This design was run with modified .lib files in place of the original ASAP7 PDK's. Gate delays, capacitances and power were changed (see the excerpt below), so these are not the results of the original ASAP7. The PDK's .lef, .gds and wire RC files are unchanged.

$ cat config.mk
export PLATFORM = asap7
export DESIGN_NAME = alu_txn_engine
export DESIGN_NICKNAME = d
export VERILOG_FILES = /design/src/rtl/alu_txn_engine_pkg.sv /design/src/rtl/alu_txn_engine_settle.sv /design/src/rtl/alu_txn_engine.sv
export SDC_FILE = /design/constraint.sdc
export NUM_CORES = 1
export LEC_CHECK = 0
export BC_NLDM_LIB_FILES = /design/modified/asap7sc7p5t_AO_RVT_FF_nldm_211120.lib /design/modified/asap7sc7p5t_INVBUF_RVT_FF_nldm_220122.lib /design/modified/asap7sc7p5t_OA_RVT_FF_nldm_211120.lib /design/modified/asap7sc7p5t_SIMPLE_RVT_FF_nldm_211120.lib /design/modified/asap7sc7p5t_SEQ_RVT_FF_nldm_220123.lib
export BUFFER_PORTS_ARGS = -buffer_cell BUFx4_ASAP7_75t_R
export CORE_ASPECT_RATIO = 1.1
export CORE_MARGIN = 2.5
export CORE_UTILIZATION = 48
export CORNER = BC
export CTS_BUF_LIST = BUFx4_ASAP7_75t_R BUFx8_ASAP7_75t_R
export DETAILED_ROUTE_END_ITERATION = 10
export PLACE_DENSITY_LB_ADDON = 0.2
export SLEW_MARGIN = 15
export SYNTH_ARGS = -nofsm -noshare
export SYNTH_HDL_FRONTEND = slang
export SYNTH_SLANG_ARGS = --single-unit
export TNS_END_PERCENT = 100
$ cat constraint.sdc
# times in ps, capacitances in fF
create_clock -name clk -period 232 [get_ports clk]
set_input_delay 23.2 -clock clk [delete_from_list [all_inputs] [get_ports clk]]
set_output_delay 23.2 -clock clk [all_outputs]
set_load 1 [all_outputs]
$ cat src/rtl/alu_txn_engine_pkg.sv
// Shared types for the ALU transaction engine: op encodings, FSM states and
// the op/response payloads carried between the request and response sides.
package alu_txn_engine_pkg;

  localparam int unsigned OPND_W = 8;
  localparam int unsigned RES_W  = 12;

  typedef enum logic [1:0] {
    ALU_ADD = 2'b00,
    ALU_SUB = 2'b01,
    ALU_MUL = 2'b10,
    ALU_AND = 2'b11
  } alu_op_e;

  typedef enum logic [1:0] {
    S_IDLE   = 2'b00,
    S_SETTLE = 2'b01,
    S_RESP   = 2'b10
  } state_e;

  typedef struct packed {
    logic [1:0]        sel;
    logic [OPND_W-1:0] a;
    logic [OPND_W-1:0] b;
    logic              cin;
  } op_t;

  typedef struct packed {
    logic [RES_W-1:0] result;
    logic             cout;
    logic [1:0]       sel;
  } rsp_t;

endpackage

$ cat src/rtl/alu_txn_engine_settle.sv
// Settle-window down-counter: load starts the window, zero rises one cycle
// after the count reaches 0 so capture lands SETTLE_CYCLES+1 edges after load.
module alu_settle_timer #(
  parameter int unsigned SETTLE_CYCLES = 2
) (
  input  logic clk,
  input  logic rst,
  input  logic load,
  output logic zero
);

  localparam int unsigned CW = $clog2(SETTLE_CYCLES + 1);

  logic [CW-1:0] count;

  always_ff @(posedge clk or posedge rst) begin
    if (rst) begin
      count <= '0;
      zero  <= 1'b0;
    end else if (load) begin
      count <= CW'(SETTLE_CYCLES - 1);
      zero  <= 1'b0;
    end else begin
      zero <= (count == '0);
      if (count != '0) count <= count - CW'(1);
    end
  end

endmodule

$ cat src/rtl/alu_txn_engine.sv
// ALU transaction front-end: latches one op per request handshake, holds the
// ALU inputs for a settle window, then returns the captured result.
module alu_txn_engine
  import alu_txn_engine_pkg::*;
#(
  parameter int unsigned SETTLE_CYCLES = 2,
  parameter int unsigned TAG_W         = 4,
  parameter int unsigned CNT_W         = 16
) (
  input  logic             clk,
  input  logic             rst,
  input  logic             req_valid,
  output logic             req_ready,
  input  logic [1:0]       req_sel,
  input  logic [7:0]       req_a,
  input  logic [7:0]       req_b,
  input  logic             req_cin,
  input  logic [TAG_W-1:0] req_tag,
  output logic [3:0]       alu_a4,
  output logic [3:0]       alu_b4,
  output logic [5:0]       alu_a6,
  output logic [5:0]       alu_b6,
  output logic [7:0]       alu_a8,
  output logic [7:0]       alu_b8,
  output logic [1:0]       alu_sel,
  output logic             alu_carry_in,
  input  logic [11:0]      alu_result,
  input  logic             alu_carry_out,
  output logic             rsp_valid,
  input  logic             rsp_ready,
  output logic [11:0]      rsp_result,
  output logic             rsp_cout,
  output logic [1:0]       rsp_sel,
  output logic [TAG_W-1:0] rsp_tag,
  output logic             busy,
  output logic [CNT_W-1:0] op_count
);

  state_e           state, state_next;
  logic             timer_zero;
  logic             req_fire, rsp_fire, capture;
  op_t              op;
  logic [TAG_W-1:0] op_tag;
  rsp_t             rsp;

  alu_settle_timer #(.SETTLE_CYCLES(SETTLE_CYCLES)) u_timer (
    .clk  (clk),
    .rst  (rst),
    .load (req_fire),
    .zero (timer_zero)
  );

  always_ff @(posedge clk or posedge rst) begin
    if (rst) state <= S_IDLE;
    else     state <= state_next;
  end

  always_comb begin
    state_next = state;
    case (state)
      S_IDLE:   if (req_fire) state_next = S_SETTLE;
      S_SETTLE: if (timer_zero) state_next = S_RESP;
      S_RESP:   if (rsp_ready) state_next = req_valid ? S_SETTLE : S_IDLE;
      default:  state_next = S_IDLE;
    endcase
  end

  // Accept can overlap the response handshake, giving back-to-back ops.
  always_comb begin
    req_ready = (state == S_IDLE) || ((state == S_RESP) && rsp_ready);
    req_fire  = req_valid && req_ready;
    rsp_fire  = (state == S_RESP) && rsp_ready;
    capture   = (state == S_SETTLE) && timer_zero;
  end

  always_ff @(posedge clk or posedge rst) begin
    if (rst) begin
      op        <= '0;
      op_tag    <= '0;
      rsp       <= '0;
      rsp_tag   <= '0;
      rsp_valid <= 1'b0;
      busy      <= 1'b0;
      op_count  <= '0;
    end else begin
      if (req_fire) begin
        op     <= '{sel: req_sel, a: req_a, b: req_b, cin: req_cin};
        op_tag <= req_tag;
      end
      if (capture) begin
        rsp     <= '{result: alu_result, cout: alu_carry_out, sel: op.sel};
        rsp_tag <= op_tag;
      end
      rsp_valid <= (state_next == S_RESP);
      busy      <= (state_next != S_IDLE);
      if (rsp_fire && (op_count != '1)) op_count <= op_count + CNT_W'(1);
    end
  end

  assign alu_a8       = op.a;
  assign alu_b8       = op.b;
  assign alu_a6       = op.a[5:0];
  assign alu_b6       = op.b[5:0];
  assign alu_a4       = op.a[3:0];
  assign alu_b4       = op.b[3:0];
  assign alu_sel      = op.sel;
  assign alu_carry_in = op.cin;
  assign rsp_result   = rsp.result;
  assign rsp_cout     = rsp.cout;
  assign rsp_sel      = rsp.sel;

endmodule

$ cat asap7_excerpts/config.mk
# From asap7/config.mk (excerpt)
# The design's config.mk overrides what is set with ?=.
export DONT_USE_CELLS          = *x1p*_ASAP7* *xp*_ASAP7*
export DONT_USE_CELLS          += SDF* ICG*
export PLACE_DENSITY ?= 0.60
export MIN_ROUTING_LAYER       ?= M2
export MIN_CLK_ROUTING_LAYER   ?= M4
export MAX_ROUTING_LAYER       ?= M7
$ cat asap7_excerpts/tech.lef
# From asap7/lef/asap7_tech_1x_201209.lef (excerpt)
LAYER M1
  TYPE ROUTING ;
  DIRECTION VERTICAL ;
  PITCH 0.036 ;
  WIDTH 0.018 ;
END M1
LAYER M2
  TYPE ROUTING ;
  DIRECTION HORIZONTAL ;
  WIDTH 0.018 ;
  PITCH 0.045 0.036 ;
END M2
LAYER M3
  TYPE ROUTING ;
  DIRECTION VERTICAL ;
  PITCH 0.036 ;
  WIDTH 0.018 ;
END M3
LAYER M4
  TYPE ROUTING ;
  DIRECTION HORIZONTAL ;
  PITCH 0.048 ;
  WIDTH 0.024 ;
END M4
LAYER M5
  TYPE ROUTING ;
  DIRECTION VERTICAL ;
  PITCH 0.048 ;
  WIDTH 0.024 ;
END M5
LAYER M6
  TYPE ROUTING ;
  DIRECTION HORIZONTAL ;
  PITCH 0.064 ;
  WIDTH 0.032 ;
END M6
LAYER M7
  TYPE ROUTING ;
  DIRECTION VERTICAL ;
  PITCH 0.064 ;
  WIDTH 0.032 ;
  TYPE ROUTING ;
  DIRECTION VERTICAL ;
END M7
# From asap7/lef/asap7sc7p5t_28_R_1x_220121a.lef (excerpt)
SITE asap7sc7p5t
  CLASS CORE ;
  SIZE 0.054 BY 0.270 ;
END asap7sc7p5t
$ cat asap7_excerpts/setRC.tcl
# From asap7/setRC.tcl (excerpt)
# kohm/um and fF/um, for estimates until the routed wires are extracted.
set_layer_rc -layer M2 -resistance 4.62311E-02 -capacitance 1.84542E-01
set_layer_rc -layer M3 -resistance 3.63251E-02 -capacitance 1.53955E-01
set_layer_rc -layer M4 -resistance 2.03083E-02 -capacitance 1.89434E-01
set_layer_rc -layer M5 -resistance 1.93005E-02 -capacitance 1.71593E-01
set_layer_rc -layer M6 -resistance 1.18619E-02 -capacitance 1.76146E-01
set_layer_rc -layer M7 -resistance 1.25311E-02 -capacitance 1.47030E-01
set_wire_rc -signal -resistance 3.23151E-02 -capacitance 1.73323E-01
set_wire_rc -clock -resistance 5.13971E-02 -capacitance 1.44549E-01
$ cat asap7_excerpts/modified/cells.lib
/* modified .lib (not the original values) */
/* Excerpt of the modified library that the flow read. Cells: for some kinds of gate, the type with
   the most instances after synthesis. Some cells of the worst setup path after synthesis are
   included. Some of that path's arcs have their delay table, with only the index points near the
   path's slews and loads. Where several tables fit an arc's edges, the slowest sets its delay;
   tables that set no delay on this path are left out. The other tables are samples, cut to their
   first index points. Units and nominal conditions, the same in each file, are given once.
   Everything else is left out. */
/* /design/modified/asap7sc7p5t_AO_RVT_FF_nldm_211120.lib (modified) */
library (asap7sc7p5t_AO_RVT_FF_nldm_211120) {
  delay_model : table_lookup;
  capacitive_load_unit (1,ff);
  leakage_power_unit : "1pW";
  time_unit : "1ps";
  voltage_unit : "1V";
  nom_voltage : 0.77;
  lu_table_template (delay_template_7x7_x1) {
    variable_1 : input_net_transition;
    variable_2 : total_output_net_capacitance;
  }
  cell (AO21x1_ASAP7_75t_R) {
    area : 0.08748;
    leakage_power () {
      value : 76.274;
    }
    pin (Y) {
      direction : output;
      function : "(A1 * A2) + (B)";
      timing () {
        related_pin : "A1";
        timing_sense : positive_unate;
        timing_type : combinational;
        cell_rise (delay_template_7x7_x1) {
          index_1 ("5, 10");
          index_2 ("0.72, 1.44");
          values ( \
            "18.5813, 22.0092", \
            "19.9044, 23.3378" \
          );
        }
      }
    }
    pin (A1) {
      direction : input;
      capacitance : 0.880411;
    }
    pin (A2) {
      direction : input;
      capacitance : 0.900526;
    }
    pin (B) {
      direction : input;
      capacitance : 0.900937;
    }
  }
}
/* /design/modified/asap7sc7p5t_INVBUF_RVT_FF_nldm_220122.lib (modified) */
library (asap7sc7p5t_INVBUF_RVT_FF_nldm_211120) {
  lu_table_template (delay_template_7x7_x1) {
    variable_1 : input_net_transition;
    variable_2 : total_output_net_capacitance;
  }
  power_lut_template (power_template_7x7_x1) {
    variable_1 : input_transition_time;
    variable_2 : total_output_net_capacitance;
  }
  cell (BUFx2_ASAP7_75t_R) {
    area : 0.0729;
    leakage_power () {
      value : 99.1556;
    }
    pin (Y) {
      direction : output;
      function : "A";
      timing () {
        related_pin : "A";
        timing_sense : positive_unate;
        timing_type : combinational;
        cell_fall (delay_template_7x7_x1) {
          index_1 ("5, 10, 20, 40");
          index_2 ("2.88, 5.76, 11.52, 23.04");
          values ( \
            "19.5069, 24.2762, 32.9537, 49.7771", \
            "21.5564, 26.2891, 34.964, 51.806", \
            "25.4743, 30.2104, 38.8325, 55.6653", \
            "31.5791, 36.4768, 45.2121, 62.0664" \
          );
        }
      }
    }
    pin (A) {
      direction : input;
      capacitance : 0.559731;
    }
  }
  cell (INVx1_ASAP7_75t_R) {
    area : 0.04374;
    leakage_power () {
      value : 44.0319;
    }
    pin (Y) {
      direction : output;
      function : "!A";
      timing () {
        related_pin : "A";
        timing_sense : negative_unate;
        timing_type : combinational;
        cell_fall (delay_template_7x7_x1) {
          index_1 ("40, 80");
          index_2 ("1.44, 2.88");
          values ( \
            "14.4485, 20.7507", \
            "18.3427, 26.6633" \
          );
        }
      }
      internal_power () {
        related_pin : "A";
        rise_power (power_template_7x7_x1) {
          index_1 ("5, 10");
          index_2 ("0.72, 1.44");
          values ( \
            "0.193581, 0.199371", \
            "0.186386, 0.18987" \
          );
        }
      }
    }
    pin (A) {
      direction : input;
      capacitance : 0.74525;
    }
  }
}
/* /design/modified/asap7sc7p5t_OA_RVT_FF_nldm_211120.lib (modified) */
library (asap7sc7p5t_OA_RVT_FF_nldm_211120) {
  lu_table_template (delay_template_7x7_x1) {
    variable_1 : input_net_transition;
    variable_2 : total_output_net_capacitance;
  }
  power_lut_template (power_template_7x7_x1) {
    variable_1 : input_transition_time;
    variable_2 : total_output_net_capacitance;
  }
  cell (OA21x2_ASAP7_75t_R) {
    area : 0.10206;
    leakage_power () {
      value : 153.911;
    }
    pin (Y) {
      direction : output;
      function : "(A1 * B) + (A2 * B)";
      timing () {
        related_pin : "B";
        timing_sense : positive_unate;
        timing_type : combinational;
        when : "(A1 * !A2)";
        cell_rise (delay_template_7x7_x1) {
          index_1 ("10, 20, 40");
          index_2 ("1.44, 2.88");
          values ( \
            "15.4248, 17.7192", \
            "17.0384, 19.3296", \
            "19.5417, 21.8926" \
          );
        }
      }
      internal_power () {
        related_pin : "B";
        when : "(!A1 * A2)";
        rise_power (power_template_7x7_x1) {
          index_1 ("5, 10");
          index_2 ("1.44, 2.88, 5.76");
          values ( \
            "0.190146, 0.198946, 0.208751", \
            "0.184979, 0.193195, 0.203522" \
          );
        }
      }
    }
    pin (A1) {
      direction : input;
      capacitance : 0.630724;
    }
    pin (A2) {
      direction : input;
      capacitance : 0.66146;
    }
    pin (B) {
      direction : input;
      capacitance : 0.649047;
    }
  }
}
/* /design/modified/asap7sc7p5t_SIMPLE_RVT_FF_nldm_211120.lib (modified) */
library (asap7sc7p5t_SIMPLE_RVT_FF_nldm_250407) {
  lu_table_template (delay_template_7x7) {
    variable_1 : input_net_transition;
    variable_2 : total_output_net_capacitance;
  }
  cell (AND3x1_ASAP7_75t_R) {
    area : 0.08748;
    cell_leakage_power : 76.7339;
    leakage_power () {
      value : 76.7339;
    }
    pin (Y) {
      direction : output;
      function : "(A * B * C)";
      timing () {
        related_pin : "C";
        timing_sense : positive_unate;
        timing_type : combinational;
        cell_fall (delay_template_7x7) {
          index_1 ("10, 20, 40");
          index_2 ("0.72, 1.44");
          values ( \
            "13.7578, 15.8064", \
            "16.7733, 18.8558", \
            "21.0096, 23.1674" \
          );
        }
      }
    }
    pin (A) {
      direction : input;
      capacitance : 0.908118;
    }
    pin (B) {
      direction : input;
      capacitance : 0.851301;
    }
    pin (C) {
      direction : input;
      capacitance : 0.89713;
    }
  }
  cell (NAND2x1_ASAP7_75t_R) {
    area : 0.08748;
    cell_leakage_power : 97.8506;
    leakage_power () {
      value : 97.8506;
    }
    pin (Y) {
      direction : output;
      function : "(!A) + (!B)";
      timing () {
        related_pin : "B";
        timing_sense : negative_unate;
        timing_type : combinational;
        cell_rise (delay_template_7x7) {
          index_1 ("20, 40");
          index_2 ("0.72, 1.44, 2.88");
          values ( \
            "13.1605, 16.8204, 22.6169", \
            "17.4619, 22.2569, 29.8666" \
          );
        }
      }
    }
    pin (A) {
      direction : input;
      capacitance : 1.14372;
    }
    pin (B) {
      direction : input;
      capacitance : 1.14538;
    }
  }
  cell (NOR2x1_ASAP7_75t_R) {
    area : 0.08748;
    cell_leakage_power : 63.3046;
    leakage_power () {
      value : 63.3046;
    }
    pin (Y) {
      direction : output;
      function : "(!A * !B)";
      timing () {
        related_pin : "A";
        timing_sense : negative_unate;
        timing_type : combinational;
        cell_rise (delay_template_7x7) {
          index_1 ("5, 10, 20");
          index_2 ("0.72, 1.44, 2.88");
          values ( \
            "9.54156, 12.1981, 17.3939", \
            "11.2554, 13.9967, 19.2186", \
            "13.4634, 16.7318, 22.5341" \
          );
        }
      }
    }
    pin (A) {
      direction : input;
      capacitance : 1.39448;
    }
    pin (B) {
      direction : input;
      capacitance : 1.41336;
    }
  }
  cell (OR2x2_ASAP7_75t_R) {
    area : 0.08748;
    cell_leakage_power : 130.295;
    leakage_power () {
      value : 130.295;
    }
    pin (Y) {
      direction : output;
      function : "(A) + (B)";
      timing () {
        related_pin : "A";
        timing_sense : positive_unate;
        timing_type : combinational;
        cell_rise (delay_template_7x7) {
          index_1 ("5, 10");
          index_2 ("1.44, 2.88, 5.76");
          values ( \
            "13.7124, 15.9734, 19.9595", \
            "15.2106, 17.4659, 21.4593" \
          );
        }
      }
    }
    pin (A) {
      direction : input;
      capacitance : 0.551154;
    }
    pin (B) {
      direction : input;
      capacitance : 0.54916;
    }
  }
  cell (TIEHIx1_ASAP7_75t_R) {
    area : 0.04374;
    cell_leakage_power : 1.45294;
    leakage_power () {
      value : 1.45294;
    }
    pin (H) {
      direction : output;
      function : "1";
    }
  }
  cell (XNOR2x1_ASAP7_75t_R) {
    area : 0.17496;
    cell_leakage_power : 241.844;
    leakage_power () {
      value : 241.844;
    }
    pin (Y) {
      direction : output;
      function : "(A * B) + (!A * !B)";
      timing () {
        related_pin : "A";
        timing_sense : non_unate;
        timing_type : combinational;
        cell_rise (delay_template_7x7) {
          index_1 ("5, 10");
          index_2 ("0.72, 1.44, 2.88");
          values ( \
            "9.41502, 11.9307, 16.765", \
            "11.4066, 13.8749, 18.7052" \
          );
        }
      }
    }
    pin (A) {
      direction : input;
      capacitance : 1.74847;
    }
    pin (B) {
      direction : input;
      capacitance : 1.76721;
    }
  }
}
/* /design/modified/asap7sc7p5t_SEQ_RVT_FF_nldm_220123.lib (modified) */
library (asap7sc7p5t_SEQ_RVT_FF_nldm_220123) {
  lu_table_template (delay_template_7x7) {
    variable_1 : input_net_transition;
    variable_2 : total_output_net_capacitance;
  }
  power_lut_template (passive_power_template_7x1) {
    variable_1 : input_transition_time;
  }
  cell (DFFASRHQNx1_ASAP7_75t_R) {
    area : 0.37908;
    leakage_power () {
      value : 167.79;
    }
    pin (QN) {
      direction : output;
      function : "IQN";
      timing () {
        related_pin : "CLK";
        timing_sense : non_unate;
        timing_type : rising_edge;
        cell_rise (delay_template_7x7) {
          index_1 ("5, 10");
          index_2 ("1.44, 2.88, 5.76, 11.52");
          values ( \
            "60.7137, 69.4581, 83.9751, 108.67", \
            "63.0015, 71.7501, 86.2641, 111.014" \
          );
        }
      }
    }
    pin (CLK) {
      direction : input;
      capacitance : 0.503152;
      internal_power () {
        when : "(!D * !RESETN * !SETN * !QN)";
        rise_power (passive_power_template_7x1) {
          index_1 ("5, 10");
          values ( \
            "0.42147, 0.415372" \
          );
        }
      }
    }
    pin (D) {
      direction : input;
      capacitance : 0.623429;
    }
    pin (RESETN) {
      direction : input;
      capacitance : 0.802909;
    }
    pin (SETN) {
      direction : input;
      capacitance : 1.16446;
    }
    ff (IQN,IQNN) {
      clear : "!SETN";
      clocked_on : "CLK";
      next_state : "!D";
      preset : "!RESETN";
    }
  }
}
# results with the modified .lib
Cells and area after synthesis, for the excerpt's cell types
{ "synth_cell_usage": {"columns": ["cell_type", "count", "area_um2"], "rows": [
  ["DFFASRHQNx1", 64, 24.261],
  ["INVx1", 63, 2.756],
  ["OA21x2", 44, 4.491],
  ["OR2x2", 31, 2.712],
  ["BUFx2", 26, 1.895],
  ["NAND2x1", 10, 0.875],
  ["XNOR2x1", 9, 1.575],
  ["AND3x1", 9, 0.787],
  ["AO21x1", 6, 0.525],
  ["NOR2x1", 5, 0.437],
  ["TIEHIx1", 1, 0.044],
  ["other types (16)", 36, 4.389],
  ["total", 304, 44.746]
]} }

Worst setup path after synthesis, arc by arc
No wires, ideal clock.
{ "synth_path_start": {"kind": "reg-to-reg", "launch_clk_at_ps": 0.0} }
{ "synth_path_arcs": {"columns": ["cell_type", "pins", "edge_in_out", "input_transition_ps", "load_cap_fF", "cell_delay_ps", "out_arrival_ps"], "rows": [
  ["DFFASRHQNx1", "CLK -> QN", "rise -> rise", 0.0, 5.64, 81.1, 81.1],
  ["INVx1", "A -> Y", "rise -> fall", 64.7, 2.68, 23.4, 104.4],
  ["AND3x1", "C -> Y", "fall -> fall", 29.7, 0.56, 18.3, 122.8],
  ["BUFx2", "A -> Y", "fall -> fall", 6.4, 7.75, 27.8, 150.6],
  ["BUFx2", "A -> Y", "fall -> fall", 27.6, 7.10, 34.6, 185.2],
  ["NAND2x1", "B -> Y", "fall -> rise", 26.1, 0.65, 14.1, 199.3],
  ["OA21x2", "B -> Y", "rise -> rise", 19.6, 0.62, 15.7, 215.0]
]} }
{ "synth_path_end": {"arrival_time_ps": 215.0, "t_required_ps": 210.1, "setup_slack_ps": -4.9} }

# results with the modified .lib
==> flow_metrics.env <==
export IMPL_dieArea_um2=215
export IMPL_cp_max_fo=8
export IMPL_dr_wl_m4_um=169
export IMPL_grt_max_degree=48
export IMPL_synthTopCellsByArea="DFFASRHQNx1 54%, OA21x2 10%, INVx1 6.2%"
export IMPL_cp_end_kind="register"
export IMPL_ios=117
export IMPL_core_region_area_um2=88.7
export IMPL_cts_tree="done"
export IMPL_critPathLaunchType="register"
export IMPL_post_route_period_util=0.982
export IMPL_cts_max_path_buffers=2
export IMPL_power_leakage_nw=43.7
export IMPL_synth_xor_area_frac=0.0531
export IMPL_crit_required_ps=269
export IMPL_setup_viol=0
export IMPL_cts_buffers_inserted=9
export IMPL_maxSlewHeadroom=0.677
export IMPL_globalplace_congestion=0.535
export IMPL_vias=3305
export IMPL_vias_per_cell=5.45
export IMPL_die_w_um=14.2
export IMPL_ys_seq_area_frac=0.542
export IMPL_layout_setup_ws_ps=4.29
export IMPL_yosysTopAreaCell="DFFASRHQNx1"
export IMPL_cts_sinks=64
export IMPL_fin_skew_ps=2.89
export IMPL_peakVddDrop_mv=10.8
export IMPL_nets=571
export IMPL_syn_avg_cell_area_um2=0.147
export IMPL_timing_fmax_mhz=4390
export IMPL_ys_types=27
export IMPL_ys_ff_latch=64
export IMPL_area_growth_pct=47.2
export IMPL_tightest_slew_ps=103
export IMPL_grt_pass1_wl_um=1690
export IMPL_finish_utilization=0.742
export IMPL_initial_core_util=0.504
export IMPL_critical_path_class="reg2reg"
export IMPL_min_period_ps=228
export IMPL_synth_comb_area_leader="simple AND/OR/NAND/NOR gates"
export IMPL_status="completed"
export IMPL_yosysTopAreaCellShare=0.542
export IMPL_dpl_worst_slack_ps=6.64
export IMPL_diodes=0
export IMPL_wl_m3_um=496
export IMPL_postRouteAntennaNets=0
export IMPL_wl_per_cell_um=1.80
export IMPL_synth_area_um2=44.7
export IMPL_worstHoldPathType="in2reg"
export IMPL_drt_iter0_drc=78
export IMPL_port_buffers=116
export IMPL_dp_hpwl_um=855
export IMPL_insertion_delay_ps=57
export IMPL_rsz0062_at_grt="false"
export IMPL_maxSlewViolCount=0
export IMPL_whs_ps=2.84
export IMPL_synth_compound_area_frac=0.115
export IMPL_synthAdderAreaFrac=0
export IMPL_die_h_um=15.1
export IMPL_cp_arrival_ps=265
export IMPL_drive_above_1_share=0.547
export IMPL_route_detailed_drc=0
export IMPL_htree_levels=3
export IMPL_routed_wirelength_um=1090
export IMPL_grt_pass1_vias=3304
export IMPL_synth_simple_area_share=0.167
export IMPL_powerDensity_nw_per_um2=43100
export IMPL_rows=36
export IMPL_dr_pass1_iters=3
export IMPL_grt_remaining_overflow=0
export IMPL_yosys_warnings=1
export IMPL_track_usage=0.0622
export IMPL_hold_viol=0
export IMPL_drt_m2_wl_um=345
export IMPL_clk_root_buffer_cell="BUFx4"
export IMPL_max_cap_viol_count=0
export IMPL_synth_cells=304
export IMPL_path_clk_slew_ps=19
## synthesized netlist by cell type
cell,count
DFFASRHQNx1,64
INVx1,63
OA21x2,44
OR2x2,31
BUFx2,26
NAND2x1,10
AND3x1,9
XNOR2x1,9
AO21x1,6
AND4x2,5
NOR2x1,5
XNOR2x2,5
AND5x1,4
BUFx3,4
OR4x1,4
OR3x1,3
OR4x2,2
AND2x2,1
AND3x4,1
AND4x1,1
AOI21x1,1
BUFx12f,1
BUFx6f,1
INVx3,1
NAND2x2,1
NOR2x2,1
TIEHIx1,1
## routing by layer
metal,track usage,share of wire,vias up
M7,0,0,-
M6,0,0,0
M5,0.0304,0.072,0
M4,0.0462,0.16,69
M3,0.115,0.46,241
M2,0.117,0.32,1703
M1,-,-,1292
## what timing repair did
action,4_1_cts,5_1_grt
hold buffers,42,0
setup endpoints to repair,0,5
hold endpoints to repair,53,0
setup buffers,0,2
resized for setup,0,1
## kinds of logic (layout without fill, tap and decap cells)
kind of cell,count (synthesis),in the layout
AOI/OAI and AO/OA,51,51
xor gates and xnor gates,14,14
buffers and inverters,96,263
DFF,64,64
other,1,64
and+or+nand+nor,78,78
## cells in the final DEF, fill, tap and decap left out, drive strengths merged
| cell type | count |
|---|---|
| NAND2 | 11 |
| AO21 | 6 |
| DFFASRHQN | 64 |
| OR3 | 3 |
| AND4 | 6 |
| BUF | 196 |
| OR4 | 6 |
| OR2 | 31 |
| INV | 67 |
| OA21 | 44 |
| NOR2 | 6 |
| AND5 | 4 |
| XNOR2 | 14 |
| TIEHI | 64 |
| AND2 | 1 |
| AND3 | 10 |
| AOI21 | 1 |
## power by group
group	switching [mW]	total [mW]	internal, mW
clock network	0.142	0.309	0.167
logic	0.571	1.50	0.933
registers	0.103	1.02	0.920
## metrics by stage
| step | power, mW | cells | area, µm² | setup TNS [ps] |
|---|---|---|---|---|
| 6_report | 2.84 | 606 | 65.9 | 0 |
| 5_1_grt | 2.94 | 606 | 65.9 | 0 |
| 4_1_cts | 2.85 | 604 | 65.7 | 0 |
| 3_5_place_dp | 2.53 | 548 | 61.1 | 0 |
| 3_3_place_gp | 2.52 | 548 | 61.1 | 0 |
| 2_1_floorplan | 1.89 | 367 | 47.5 | -1.95 |
## worst max-delay path, stage by stage, from the launching register on
cell and delay [ps]:
DFFASRHQNx1 78, OR4x1 33, OR4x2 41, BUFx4f 26, AND3x1 18, XNOR2x1 12
## flip-flops by register name (all words and copies together) (netlist names), 2 cells and up
register,count
op_count,16
rsp_result,12
alu_a8,8
alu_b8,8
op_tag,4
rsp_tag,4
alu_sel,2
rsp_sel,2
u_timer.count,2
## path summary, 6_finish.rpt
path                             startpoint           end  slack, ps  depth (start not counted)
max                             op_count[8]   op_count[4]          4                          5
min                               req_valid     alu_b8[1]          3                          3
max reg2reg                     op_count[8]   op_count[4]          4                          5
min reg2reg                u_timer.count[1]  u_timer.zero         61                          1
max in group asynchronous               rst  op_count[14]        143                          5
min in group asynchronous               rst     alu_a8[1]          6                          4
## area by class of cell
cell class / count / area (µm²)
Tie cell: 64 / 2.80
Tap cell: 72 / 2.10
Clock inverter: 3 / 0.219
Fill cell: 449 / 22.8
Clock buffer: 11 / 1.27
Timing Repair Buffer: 185 / 17.4
Multi-Input combinational cell: 143 / 15.0
Inverter: 64 / 2.84
Sequential cell: 64 / 24.3
Power figures use the tool's default switching activity.
